[src/rtl/synth_player_pkg.sv]
// Shared opcodes, command field positions and FSM states for the synth register-write player.
package synth_player_pkg;

    localparam logic [1:0] OP_WRITE = 2'b00;
    localparam logic [1:0] OP_WAIT  = 2'b01;
    localparam logic [1:0] OP_JUMP  = 2'b10;
    localparam logic [1:0] OP_HALT  = 2'b11;

    localparam int CMD_W    = 16;
    localparam int OP_MSB   = 15;
    localparam int OP_LSB   = 14;
    localparam int ADDR_MSB = 11;
    localparam int ADDR_LSB = 8;
    localparam int DATA_MSB = 7;
    localparam int DATA_LSB = 0;
    localparam int WAIT_MSB = 13;
    localparam int WAIT_LSB = 0;
    localparam int WAIT_W   = WAIT_MSB - WAIT_LSB + 1;

    typedef enum logic [2:0] {
        ST_IDLE,
        ST_FETCH,
        ST_DECODE,
        ST_STROBE,
        ST_GAP,
        ST_WAIT,
        ST_HALT
    } player_state_t;

endpackage

[src/rtl/synth_reg_player.sv]
// Command sequencer: fetches 16-bit commands from a synchronous ROM and plays them out as
// one-cycle register writes, with timed waits, jumps and halt.
module synth_reg_player
    import synth_player_pkg::*;
#(
    parameter int ROM_AW     = 8,
    parameter int STROBE_GAP = 11,
    parameter int TICK_DIV   = 1024
) (
    input  logic              clk,
    input  logic              rst_n,
    input  logic              enable_i,
    input  logic              restart_i,
    output logic [ROM_AW-1:0] rom_addr_o,
    input  logic [CMD_W-1:0]  rom_data_i,
    output logic [7:0]        data_o,
    output logic [3:0]        addr_o,
    output logic              strobe_o,
    output logic              busy_o,
    output logic              halted_o
);

    // Wait counter must hold the largest N*TICK_DIV product, and never be narrower than 24 bits.
    localparam int CNT_RAW = WAIT_W + $clog2(TICK_DIV + 1);
    localparam int CNT_W   = (CNT_RAW > 24) ? CNT_RAW : 24;
    localparam int GAP_W   = (STROBE_GAP > 1) ? $clog2(STROBE_GAP) : 1;
    localparam logic [GAP_W-1:0] GAP_LAST = GAP_W'((STROBE_GAP > 1) ? STROBE_GAP - 2 : 0);

    player_state_t     state, state_next, resume_state;
    logic [ROM_AW-1:0] pc, pc_next;
    logic [CNT_W-1:0]  wait_cnt, wait_cnt_next, wait_len, wait_len_next, decoded_wait_len;
    logic [GAP_W-1:0]  gap_cnt, gap_cnt_next;
    logic [1:0]        opcode;
    logic              load_write;

    assign opcode           = rom_data_i[OP_MSB:OP_LSB];
    assign decoded_wait_len = CNT_W'(rom_data_i[WAIT_MSB:WAIT_LSB]) * CNT_W'(TICK_DIV);
    assign resume_state     = enable_i ? ST_FETCH : ST_IDLE;
    assign rom_addr_o       = pc;

    always_ff @(posedge clk or negedge rst_n) begin
        if (!rst_n) begin
            state <= ST_IDLE;
        end else begin
            state <= state_next;
        end
    end

    // Instruction boundaries (end of GAP/WAIT, JUMP, WAIT 0) are where enable_i is honoured.
    always_comb begin
        state_next    = state;
        pc_next       = pc;
        wait_cnt_next = wait_cnt;
        wait_len_next = wait_len;
        gap_cnt_next  = gap_cnt;
        load_write    = 1'b0;
        if (restart_i) begin
            state_next    = ST_IDLE;
            pc_next       = '0;
            wait_cnt_next = '0;
            wait_len_next = '0;
            gap_cnt_next  = '0;
        end else begin
            unique case (state)
                ST_IDLE:  if (enable_i) state_next = ST_FETCH;
                ST_FETCH: state_next = ST_DECODE;
                ST_DECODE: begin
                    case (opcode)
                        OP_WRITE: begin
                            load_write = 1'b1;
                            pc_next    = pc + ROM_AW'(1);
                            state_next = ST_STROBE;
                        end
                        OP_WAIT: begin
                            pc_next       = pc + ROM_AW'(1);
                            wait_cnt_next = '0;
                            wait_len_next = decoded_wait_len;
                            state_next    = (decoded_wait_len == '0) ? resume_state : ST_WAIT;
                        end
                        OP_JUMP: begin
                            pc_next    = rom_data_i[ROM_AW-1:0];
                            state_next = resume_state;
                        end
                        default: state_next = ST_HALT;
                    endcase
                end
                ST_STROBE: begin
                    gap_cnt_next = '0;
                    state_next   = (STROBE_GAP > 1) ? ST_GAP : resume_state;
                end
                ST_GAP: begin
                    if (gap_cnt == GAP_LAST) state_next = resume_state;
                    else gap_cnt_next = gap_cnt + GAP_W'(1);
                end
                ST_WAIT: begin
                    if (wait_cnt == wait_len - CNT_W'(1)) state_next = resume_state;
                    else wait_cnt_next = wait_cnt + CNT_W'(1);
                end
                ST_HALT: state_next = ST_HALT;
                default: state_next = ST_IDLE;
            endcase
        end
    end

    // Status and strobe are registered from the next state so they line up with the state itself.
    always_ff @(posedge clk or negedge rst_n) begin
        if (!rst_n) begin
            pc       <= '0;
            wait_cnt <= '0;
            wait_len <= '0;
            gap_cnt  <= '0;
            data_o   <= '0;
            addr_o   <= '0;
            strobe_o <= 1'b0;
            busy_o   <= 1'b0;
            halted_o <= 1'b0;
        end else begin
            pc       <= pc_next;
            wait_cnt <= wait_cnt_next;
            wait_len <= wait_len_next;
            gap_cnt  <= gap_cnt_next;
            if (load_write) begin
                data_o <= rom_data_i[DATA_MSB:DATA_LSB];
                addr_o <= rom_data_i[ADDR_MSB:ADDR_LSB];
            end
            strobe_o <= (state_next == ST_STROBE);
            busy_o   <= (state_next != ST_IDLE) && (state_next != ST_HALT);
            halted_o <= (state_next == ST_HALT);
        end
    end

endmodule

[config.mk]
export PLATFORM = asap7
export DESIGN_NAME = synth_reg_player
export DESIGN_NICKNAME = d
export VERILOG_FILES = /design/src/rtl/synth_player_pkg.sv /design/src/rtl/synth_reg_player.sv
export SDC_FILE = /design/constraint.sdc
export NUM_CORES = 1
export LEC_CHECK = 0
export BUFFER_PORTS_ARGS = -buffer_cell BUFx4_ASAP7_75t_R
export CORE_MARGIN = 1.2
export CORE_UTILIZATION = 55
export CORNER = BC
export CTS_CLUSTER_SIZE = 28
export DETAILED_ROUTE_END_ITERATION = 7
export PLACE_DENSITY = 0.76
export SLEW_MARGIN = 20
export SYNTH_ARGS = -nofsm -noshare
export SYNTH_HDL_FRONTEND = slang
export SYNTH_SLANG_ARGS = --single-unit
export TNS_END_PERCENT = 50
[constraint.sdc]
# times in ps, capacitances in fF
create_clock -name clk -period 380 [get_ports clk]
set_clock_uncertainty 20 [all_clocks]
set_input_delay 38 -clock clk [delete_from_list [all_inputs] [get_ports clk]]
set_output_delay 38 -clock clk [all_outputs]
set_load 1 [all_outputs]
After elaboration in Yosys (flattened, before gate mapping) --
Index checks and enable logic that the tools add are counted.
Storage, ports and cells: flip-flop bits (word level) 80, bits of input ports 20, output and inout port bits 23
Cells by class: $add $sub $neg 4, equal/unequal tests 16, multiplexer cells 24, reduce and logical (&&, ||, !) cells 15
Operator list (number):
- $mux 25 | 6
- $pmux 25 s2 | 1
- $add 25x1->25 const B | 1
- $eq 25x25->1 | 1
- $logic_not 25->1 | 1
- $sub 25x1->25 const B | 1
- $pmux 3 s7 | 1
- $mux 8 | 2
- $pmux 8 s2 | 1
- $mux 3 | 5
- $eq 3x3->1 const B | 4
- $ne 3x3->1 const B | 4
- $reduce_bool 3->1 | 4
- $eq 3x2->1 const B | 3
- $pmux 3 s3 | 1
- $add 8x1->8 const B | 1
- $mux 4 | 2
- $pmux 4 s2 | 1
- $reduce_and 2->1 | 3
- $add 4x1->4 const B | 1
- $eq 4x4->1 const B | 1
- $mux 1 | 4
- $reduce_bool 2->1 | 2
- $eq 3x1->1 const B | 1
- 7 further kinds | 7

Longest topological paths before layout --
Gate-level depths: netlist (run 1).
depth after elaboration 7, depth in mapped cells 10, gate-level depth less buffers 8

Worst setup path after synthesis (run 1) --
OpenSTA, ideal clock, no wires.
kind register to register, start register wait_cnt[0], end register wait_cnt[23], library setup time 14.6 ps, arrival 329.5 ps, data required time 345.4 ps, setup slack 15.9 ps, stages on the path, launching flop included 9, path through DFFASRHQNx1 OR5x1 OR4x1 OR5x1 OR3x1 OR4x1 OR5x1 XOR2x2 AND2x4
Between the ends: word-level cells in the longest chain between the ends 4
Ends and longest elaborated chain:
- start: declaration | RTL line synth_reg_player.sv:31 | logic [CNT_W-1:0] wait_cnt, wait_cnt_next, wait_len, wait_len_next, decoded_wait_len;
- start signal: assignment | RTL line synth_reg_player.sv:119 | wait_cnt <= wait_cnt_next;
- $add 25x1->25 | RTL line synth_reg_player.sv:97 | else wait_cnt_next = wait_cnt + CNT_W'(1);
- $mux 25 | RTL line synth_reg_player.sv:96 | if (wait_cnt == wait_len - CNT_W'(1)) state_next = resume_state;
- $pmux 25 s2 | RTL line synth_reg_player.sv:64 | unique case (state)
- $mux 25 | RTL line synth_reg_player.sv:57 | if (restart_i) begin
Several ways; a longest one is shown, not always the timed one. The select of a mux whose other input is x is not followed. A chain may end at the register's enable or synchronous reset.

Final worst setup path (run 1) --
start register wait_cnt[1], end register wait_cnt[23]
The elaborated chain is that of the path after synthesis.

==> results_dict.tcl, run 1 <==
set metrics [dict create \
    synth_top_area_frac 0.423 \
    synth_cell_types 30 \
    wl_per_cell_um 1.81 \
    synth_seq_cells 69 \
    relSlewSlack 0.585 \
    io_pins 43 \
    wl_um 1220 \
    clk_latency_ps 48 \
    fp.dieW_um 13.0 \
    slew_violations 0 \
    antenna_left 0 \
    synth_most_common_cell "DFFASRHQNx1" \
    syn_area_um2 61.9 \
    yosysTopAreaCell "DFFASRHQNx1" \
    dieArea_um2 169 \
    grt_setup_unrepaired "no" \
    synthTopCellsByArea "DFFASRHQNx1 (42%), AO21x1 (6.5%), AND3x1 (5.4%)" \
    cp-start-kind "flip-flop" \
    cts_buffers 9 \
    start_util 0.573 \
    drt_iter0_markers 153 \
    worstPathMaxFanout 5 \
    ctsRootBufferMaster "BUFx2" \
    failed_checks "hold timing" \
    finalSetupViolCount 0 \
    h-tree-depth 3 \
    synth-seq-area-share 0.423 \
    async_reset_ff_frac 1.00 \
    drive_gt1_frac 0.297 \
    power.total_mw 0.679 \
    crit_chain "OR5x1 -> OR4x1 -> OR5x1 -> OR3x1 -> OR4x1 -> OR5x1 -> XOR2x2 -> AND2x4" \
    finalCriticalPeriod_ps 360 \
    required_ps 395 \
    portBuffers 42 \
    hold_class "in -> async" \
    yosysWarnings 1 \
    leakagePower_nw 37.6 \
    cts.sinks 69 \
    drc 0 \
    stdcell_count 675 \
    tritoncts "built" \
    cp_slowest_stage_delay_ps 57 \
    core_um2 108 \
    outcome "finished, violations left" \
    dp_cells 631 \
    timing.hold.ws_ps -0.637 \
    synth.avg_cell_area_um2 0.134 \
    fill_cells 549 \
    num_rows 38 \
    syn2layout_area_growth_pct 19.5 \
    viasPerCell 6.86 \
    hpwl_um 878 \
    n_antenna_cell 0 \
    syn_inst 461 \
    grt_max_degree 70 \
    grt_pass1_vias 4424 \
    grtUsageTotal 0.0919 \
    nets 614 \
    dieHeight_um 13.0 \
    place_congestion 0.545 \
    ys.flop_type "DFFASRHQNx1" \
    cts_setup_buffers 0 \
    critical_path.top_delay_family "simple AND/OR/NAND/NOR gates" \
    grt-ovfl-total 0 \
    ir_drop_mv 7.85 \
    tightest_slew_ps 133 \
    grt_pass1_wl_um 2040 \
    tns_ps 0 \
    firstDrtPassIters 3 \
    power.density_mw_per_mm2 9180 \
    cap_violations 0 \
    postCtsResizedCells 0 \
    vias 4628 \
    worst_path_max_delay_cell "DFFASRHQNx1" \
    cts.clk_slew.worst_paths_ps 28 \
    netlist_top_cells_count "DFFASRHQNx1 (69), INVx1 (62), AO21x1 (46), AND3x1 (38), OR3x1 (28)" \
    max_freq_mhz 2780 \
    cp.buffers_inverters 0 \
    hold_viol 3 \
    arrival_ps 375 \
    path_common_cell "OR5x1" \
    clockBufferDepth 2 \
    endpoint_kind "flip-flop" \
    finalCritPeriodShare 0.948 \
    crit_type "reg -> reg" \
]
cell type report:
type                    count  area (um^2)  share of cell area
inverters                  62         2.71              0.0367
flip-flops and latches     69         26.2               0.354
clock inverters             5        0.481             0.00651
well taps                  76         2.22              0.0300
clock buffers              11         1.12              0.0152
tie cells                  69         3.02              0.0408
multi-input cells         304         31.1               0.421
repair buffers             79         7.12              0.0962
state kept, by name (all words and copies together), names as in the netlist:
register	count
gap_cnt	4
busy_o	1
state	3
wait_cnt	25
rom_addr_o	8
wait_len	14
data_o	8
halted_o	1
addr_o	4
strobe_o	1
power breakdown:
part	leakage (nW)	switching [mW]	internal (mW)	total, mW
logic	29.2	0.106	0.138	0.244
registers	7.20	0.0194	0.228	0.247
clock network	1.22	0.111	0.0776	0.189
total	37.6	0.236	0.443	0.679
worst paths after layout:
kind | from | end | slack (ps) | depth (start not counted)
setup reg to reg | wait_cnt[1] | wait_cnt[23] | 20 | 8
setup / recovery | wait_cnt[1] | wait_cnt[23] | 20 | 8
hold / removal | rst_n | wait_cnt[22] | -0.6 | 2
max in group asynchronous | rst_n | gap_cnt[1] | 303 | 2
min in group clk | enable_i | state[0] | 5 | 3
hold reg to reg | wait_cnt[6] | wait_cnt[6] | 18 | 1
metal layers:
| metal | part of all wire | routed length [um] | vias to the layer above | global-route usage |
|---|---|---|---|---|
| M6 | 0 | 0 | 0 | 0 |
| M1 | - | - | 1770 | - |
| M5 | 0.027 | 33 | 0 | 0.0255 |
| M7 | 0 | 0 | - | 0 |
| M4 | 0.088 | 108 | 45 | 0.0188 |
| M2 | 0.36 | 444 | 2562 | 0.208 |
| M3 | 0.52 | 636 | 251 | 0.194 |
cell usage in the layout (no fill, tap or decap), drive strengths merged, types with 9 or more instances in the layout:
cell type / n
AOI21: 10
DFFASRHQN: 69
OAI21: 22
XOR2: 12
AO21: 46
NOR2: 10
TIEHI: 69
NAND2: 19
OR2: 14
OR4: 16
XNOR2: 11
INV: 67
OA21: 9
AND3: 39
OR3: 28
AND2: 28
BUF: 90
cells by family after synthesis:
kind of cell / after synthesis / synth area share
flops: 69 / 0.423
xor+xnor: 23 / 0.0596
simple gates: 173 / 0.258
other cells: 1 / 0.000707
buf+inv: 87 / 0.0733
compound gates: 108 / 0.186
stage by stage:
step | area (um^2) | utilization | hold WS [ps] | worst slack [ps]
2_1_floorplan | 64.9 | - | 1.10 | 15.9
3_3_place_gp | 70.3 | 0.651 | 17.9 | 28.5
3_5_place_dp | 70.3 | 0.651 | 18.2 | 26.8
4_1_cts | 74.0 | 0.685 | 1.67 | 22.3
5_1_grt | 74.0 | 0.685 | 1.02 | 14.5
6_report | 74.0 | 0.685 | -0.637 | 19.9
repair_timing:
| item | CTS | global route |
|---|---|---|
| endpoints found under the setup margin | 0 | 0 |
| hold buffers | 28 | 0 |
| hold endpoints to repair | 101 | 0 |
Note: power is estimated with default switching activity, not from simulation.
==> run 2: changes to the inputs <==
--- a/config.mk
+++ b/config.mk
@@ -6,12 +6,14 @@
 export NUM_CORES = 1
 export LEC_CHECK = 0
 export BUFFER_PORTS_ARGS = -buffer_cell BUFx4_ASAP7_75t_R
+export CELL_PAD_IN_SITES_DETAIL_PLACEMENT = 1
+export CELL_PAD_IN_SITES_GLOBAL_PLACEMENT = 1
 export CORE_MARGIN = 1.2
-export CORE_UTILIZATION = 55
+export CORE_UTILIZATION = 48
 export CORNER = BC
 export CTS_CLUSTER_SIZE = 28
 export DETAILED_ROUTE_END_ITERATION = 7
-export PLACE_DENSITY = 0.76
+export PLACE_DENSITY_LB_ADDON = 0.1
 export SLEW_MARGIN = 20
 export SYNTH_ARGS = -nofsm -noshare
 export SYNTH_HDL_FRONTEND = slang
==> run 2 against run 1 <==
Clock power up 14%. Final cell count shrank 0.15%. Global-route usage decreased by 0.27 points. Non-clock buffer count fell by 7. Setup slack better by 2.2 ps. The flow now finishes without violations. Largest power group unchanged.
==> results_dict.tcl, run 2 (synthesized netlist as in run 1, its figures left out) <==
set metrics [dict create \
    outcome "complete, no violations" \
    grt_max_degree 70 \
    cts_buffers 9 \
    clk_latency_ps 47 \
    endpoint_kind "flip-flop" \
    grt_pass1_wl_um 2230 \
    routed.top_layer "M5" \
    hold_viol 0 \
    largestRegisters "wait_cnt: 25 flops, wait_len: 14 flops" \
    tns_ps 0 \
    tritoncts "built" \
    drive_gt1_frac 0.289 \
    firstDrtPassIters 4 \
    finalCriticalPeriod_ps 358 \
    core_um2 125 \
    antenna_left 0 \
    ctsRootBufferMaster "BUFx4" \
    finalSetupViolCount 0 \
    num_rows 41 \
    n_antenna_cell 0 \
    crit_type "reg -> reg" \
    viasPerCell 6.92 \
    power.density_mw_per_mm2 9540 \
    hold_class "in -> reg" \
    ir_drop_mv 9.07 \
    m2_length_um 517 \
    dr_wl_m3_um 706 \
    h-tree-depth 3 \
    largest_register_ffs 25 \
    grtUsageTotal 0.0892 \
    start_util 0.495 \
    place_congestion 0.528 \
    fp.dieW_um 13.8 \
    largest-register "wait_cnt" \
    syn2layout_area_growth_pct 19.5 \
    cts.sinks 69 \
    nets 607 \
    clockBufferDepth 2 \
    worstPathMaxFanout 9 \
    place_area_um2 70.6 \
    relSlewSlack 0.587 \
    cts.clk_slew.worst_paths_ps 16 \
    drc 0 \
    finalCritPeriodShare 0.942 \
    wl_um 1370 \
    io_pins 43 \
    dieHeight_um 13.8 \
    tightest_slew_ps 132 \
    final_area_um2 73.9 \
    grt_setup_unrepaired "no" \
    mostFrequentLayoutCells "DFFASRHQNx1 (69), TIEHIx1 (69), INVx1 (62)" \
    cts_setup_buffers 0 \
    portBuffers 42 \
    grt_pass1_vias 4428 \
    dieArea_um2 189 \
    cp-start-kind "flip-flop" \
    required_ps 393 \
    hpwl_um 1010 \
    slew_violations 0 \
    leakagePower_nw 37.8 \
    grt-ovfl-total 0 \
    cap_violations 0 \
    wl_per_cell_um 2.04 \
    arrival_ps 371 \
    max_freq_mhz 2790 \
    drt_iter0_markers 71 \
    wl_m4_um 98 \
    vias 4664 \
]
-- run 2: where the power goes --
group,switching [mW],internal [mW]
Sequential,0.0194,0.229
Combinational,0.106,0.136
Clock,0.0992,0.116
Total,0.225,0.480
-- run 2: through the flow --
stage	total power, mW	worst slack, ps	instances	utilization	hold WS (ps)
2_1_floorplan	0.415	15.9	529	-	1.10
3_3_place_gp	0.489	34.5	638	0.565	18.1
3_5_place_dp	0.492	27.3	638	0.565	19.1
4_1_cts	0.710	24.9	672	0.591	0.354
5_1_grt	0.732	14.2	674	0.592	0.454
6_report	0.705	22.1	674	0.592	2.13
-- run 2: worst max-delay path, stage by stage (launching register included) --
cell,delay [ps]
DFFASRHQNx1,53
AND4x1,50
AND4x1,45
AND3x1,23
OA21x2,15
AND5x1,47
AO21x1,31
BUFx3,25
OR3x1,14
AND3x1,17
-- run 2: area by class of cell --
class                           instances  area [um^2]
Clock buffer                           14         1.75
Multi-Input combinational cell        304         31.1
Sequential cell                        69         26.2
Fill cell                             916         51.0
Inverter                               62         2.71
Clock inverter                          2        0.160
Tie cell                               69         3.02
Tap cell                               82         2.39
Timing Repair Buffer                   72         6.62
-- run 2: path summary, 6_finish.rpt --
kind                                 from      endpoint  slack, ps  cells past startpoint
max                          wait_len[11]  wait_cnt[15]         22                      9
min                        rom_data_i[10]     addr_o[2]          2                      3
max reg2reg                  wait_len[11]  wait_cnt[15]         22                      9
min reg2reg                   wait_cnt[6]   wait_cnt[6]         19                      1
max in group asynchronous           rst_n    gap_cnt[0]        302                      2
min in group asynchronous           rst_n  wait_len[21]          5                      2
-- run 2: what timing repair did --
item                                   4_1_cts  5_1_grt
gates resized for setup                      0        0
endpoints found under the hold margin       56        2
setup endpoints to repair                    0        0
hold buffers                                18        2
-- run 2: per-layer routing --
metal | global-route usage | up-vias
M1 | - | 1756
M2 | 0.201 | 2624
M3 | 0.184 | 244
M4 | 0.0206 | 40
M5 | 0.0313 | 0
M6 | 0 | 0
M7 | 0 | -
==> run 3: changes to the inputs <==
--- a/config.mk
+++ b/config.mk
@@ -5,11 +5,12 @@
 export SDC_FILE = /design/constraint.sdc
 export NUM_CORES = 1
 export LEC_CHECK = 0
+export ABC_AREA = 1
 export BUFFER_PORTS_ARGS = -buffer_cell BUFx4_ASAP7_75t_R
 export CELL_PAD_IN_SITES_DETAIL_PLACEMENT = 1
 export CELL_PAD_IN_SITES_GLOBAL_PLACEMENT = 1
 export CORE_MARGIN = 1.2
-export CORE_UTILIZATION = 48
+export CORE_UTILIZATION = 49
 export CORNER = BC
 export CTS_CLUSTER_SIZE = 28
 export DETAILED_ROUTE_END_ITERATION = 7
==> run 3 against run 2 <==
Die area up 16%. Synthesized area up 22%. Sequential power up 10%. Critical endpoint is now wait_cnt[16]. Highest routed layer unchanged.
==> results_dict.tcl, run 3 <==
set metrics [dict create \
    num_rows 45 \
    ir_drop_mv 2.54 \
    crit_type "reg -> reg" \
    grt_pass1_wl_um 2560 \
    leakagePower_nw 45.5 \
    mostFrequentLayoutCells "INVx1 (92), DFFASRHQNx1 (69), TIEHIx1 (69)" \
    synth_cell_types 31 \
    multi_input_area_um2 43.1 \
    final-seq-area_um2 26.2 \
    nets 734 \
    drt_iter0_markers 95 \
    cp_slowest_stage_delay_ps 62 \
    slew_violations 0 \
    grt_pass1_vias 5257 \
    hpwl_um 1180 \
    clk_latency_ps 47 \
    synth.avg_cell_area_um2 0.128 \
    fp.dieW_um 14.8 \
    cts_setup_buffers 0 \
    relSlewSlack 0.562 \
    start_util 0.504 \
    syn_inst 591 \
    netlist_top_cells_count "INVx1 (92), DFFASRHQNx1 (69), NAND2x1 (66), NOR2x1 (60), OAI21x1 (48)" \
    wl_per_cell_um 1.88 \
    outcome "complete, no violations" \
    dieArea_um2 220 \
    synth_seq_cells 69 \
    cp-start-kind "flip-flop" \
    hold_class "in -> async" \
    grt_setup_unrepaired "no" \
    path_common_cell "NAND2x1" \
    finalCriticalPeriod_ps 354 \
    power.density_mw_per_mm2 9300 \
    grtUsageTotal 0.0867 \
    largestRegisters "wait_cnt: 25 flops, wait_len: 14 flops" \
    largest_register_ffs 25 \
    viasPerCell 6.58 \
    finalSetupViolCount 0 \
    n_antenna_cell 0 \
    post-route-util 0.581 \
    hold_viol 0 \
    synthTopCellsByArea "DFFASRHQNx1 (35%), NAND2x1 (7.6%), OAI21x1 (7.4%)" \
    portBuffers 42 \
    cts_buffers 9 \
    place_congestion 0.539 \
    h-tree-depth 3 \
    yosysWarnings 1 \
    antenna_left 0 \
    worstPathMaxFanout 22 \
    clockBufferDepth 2 \
    worst_path_max_delay_cell "DFFASRHQNx1" \
    io_pins 43 \
    critPathLaunch "wait_len[12]" \
    grt_max_degree 70 \
    tns_ps 0 \
    max_freq_mhz 2820 \
    grt-ovfl-total 0 \
    fill_cells 1141 \
    drc 0 \
    r2r-start "wait_len[12]" \
    syn2layout_area_growth_pct 15.3 \
    synth_top_area_frac 0.345 \
    required_ps 393 \
    largest-register "wait_cnt" \
    drive_gt1_frac 0.241 \
    async_reset_ff_frac 1.00 \
    dieHeight_um 14.8 \
    arrival_ps 367 \
    finalCritPeriodShare 0.932 \
    syn_area_um2 75.8 \
    firstDrtPassIters 3 \
    crit_chain "NAND2x2 -> NOR2x2 -> NAND2x2 -> NOR2x1 -> NOR2x2 -> NOR2x1 -> NAND2x1 -> NAND2x1 -> NOR2x1 -> NAND2x1 -> NOR2x2 -> AOI21x1 -> BUFx3 -> OR2x2 -> NAND2x1" \
    final_common_cell "INVx1" \
    ys.flop_type "DFFASRHQNx1" \
    yosysTopAreaCell "DFFASRHQNx1" \
    core_um2 150 \
    cap_violations 0 \
    wl_um 1520 \
    vias 5314 \
    cts.sinks 69 \
    synth-seq-area-share 0.345 \
    ctsRootBufferMaster "BUFx4" \
    tightest_slew_ps 140 \
    cts.clk_slew.worst_paths_ps 17 \
    tritoncts "built" \
    synth_most_common_cell "INVx1" \
    endpoint_kind "flip-flop" \
]
-- run 3: cell count changes after synthesis, sizes merged, moves of 11 or more --
| cell | change |
|---|---|
| NAND3 | +14 |
| AOI21 | +12 |
| OR3 | -28 |
| AO21 | -18 |
| OA21 | +11 |
| NOR2 | +54 |
| OAI21 | +26 |
| AND2 | -14 |
| INV | +31 |
| XOR2 | +11 |
| NAND2 | +58 |
-- run 3: per-layer routing --
metal | track usage | wire (um)
M2 | 0.195 | 615
M3 | 0.180 | 787
M4 | 0.0258 | 89
M5 | 0.0187 | 24
M6 | 0 | 0
M7 | 0 | 0
-- run 3: per-stage QoR --
step	setup slack, ps	total power [mW]	hold WS [ps]	cells	cell area, um^2
floorplan	57.2	0.519	1.10	659	78.7
global placement	38.3	0.598	17.8	773	84.1
detailed placement	31.1	0.604	18.1	773	84.1
CTS	27.0	0.817	0.539	805	87.1
global route	12.5	0.844	0.219	808	87.3
finish	25.9	0.812	0.234	808	87.3
-- run 3: layout make-up --
cell class / instances / area share
Tap cell: 90 / 0.0301
Tie cell: 69 / 0.0346
Sequential cell: 69 / 0.299
Clock inverter: 2 / 0.00200
Inverter: 93 / 0.0467
Multi-Input combinational cell: 402 / 0.494
Clock buffer: 13 / 0.0187
Timing Repair Buffer: 70 / 0.0745
-- run 3: critical path: cells and delay by family, from the launching register on --
kind	cells	cell delay [ps]
simple gates	13	208
flops	1	62
compound gates	1	11
buf+inv	1	32
-- run 3: cell families after synthesis --
logic type,count (synthesis),share of synthesized area
compound gates,136,0.198
xor+xnor,28,0.0593
buf+inv,119,0.0849
flops,69,0.345
other cells,1,0.000577
simple gates,238,0.312
-- run 3: worst paths after layout --
check	endpoint	slack [ps]	depth (start not counted)
min in group clk	data_o[4]	2	4
min reg2reg	data_o[6]	19	1
min	wait_cnt[21]	0.2	2
max	wait_cnt[16]	26	15
max reg2reg	wait_cnt[16]	26	15
max in group asynchronous	rom_addr_o[4]	300	2
-- run 3: where the power goes --
group	internal, mW	switching, mW	leakage, nW
Sequential	0.237	0.0373	7.26
Clock	0.110	0.101	1.47
Combinational	0.147	0.181	36.7
Total	0.494	0.319	45.5
-- run 3: timing repair --
item | 4_1_cts | 5_1_grt
hold buffers | 17 | 3
gates resized for setup | 0 | 0
hold endpoints to repair | 61 | 3
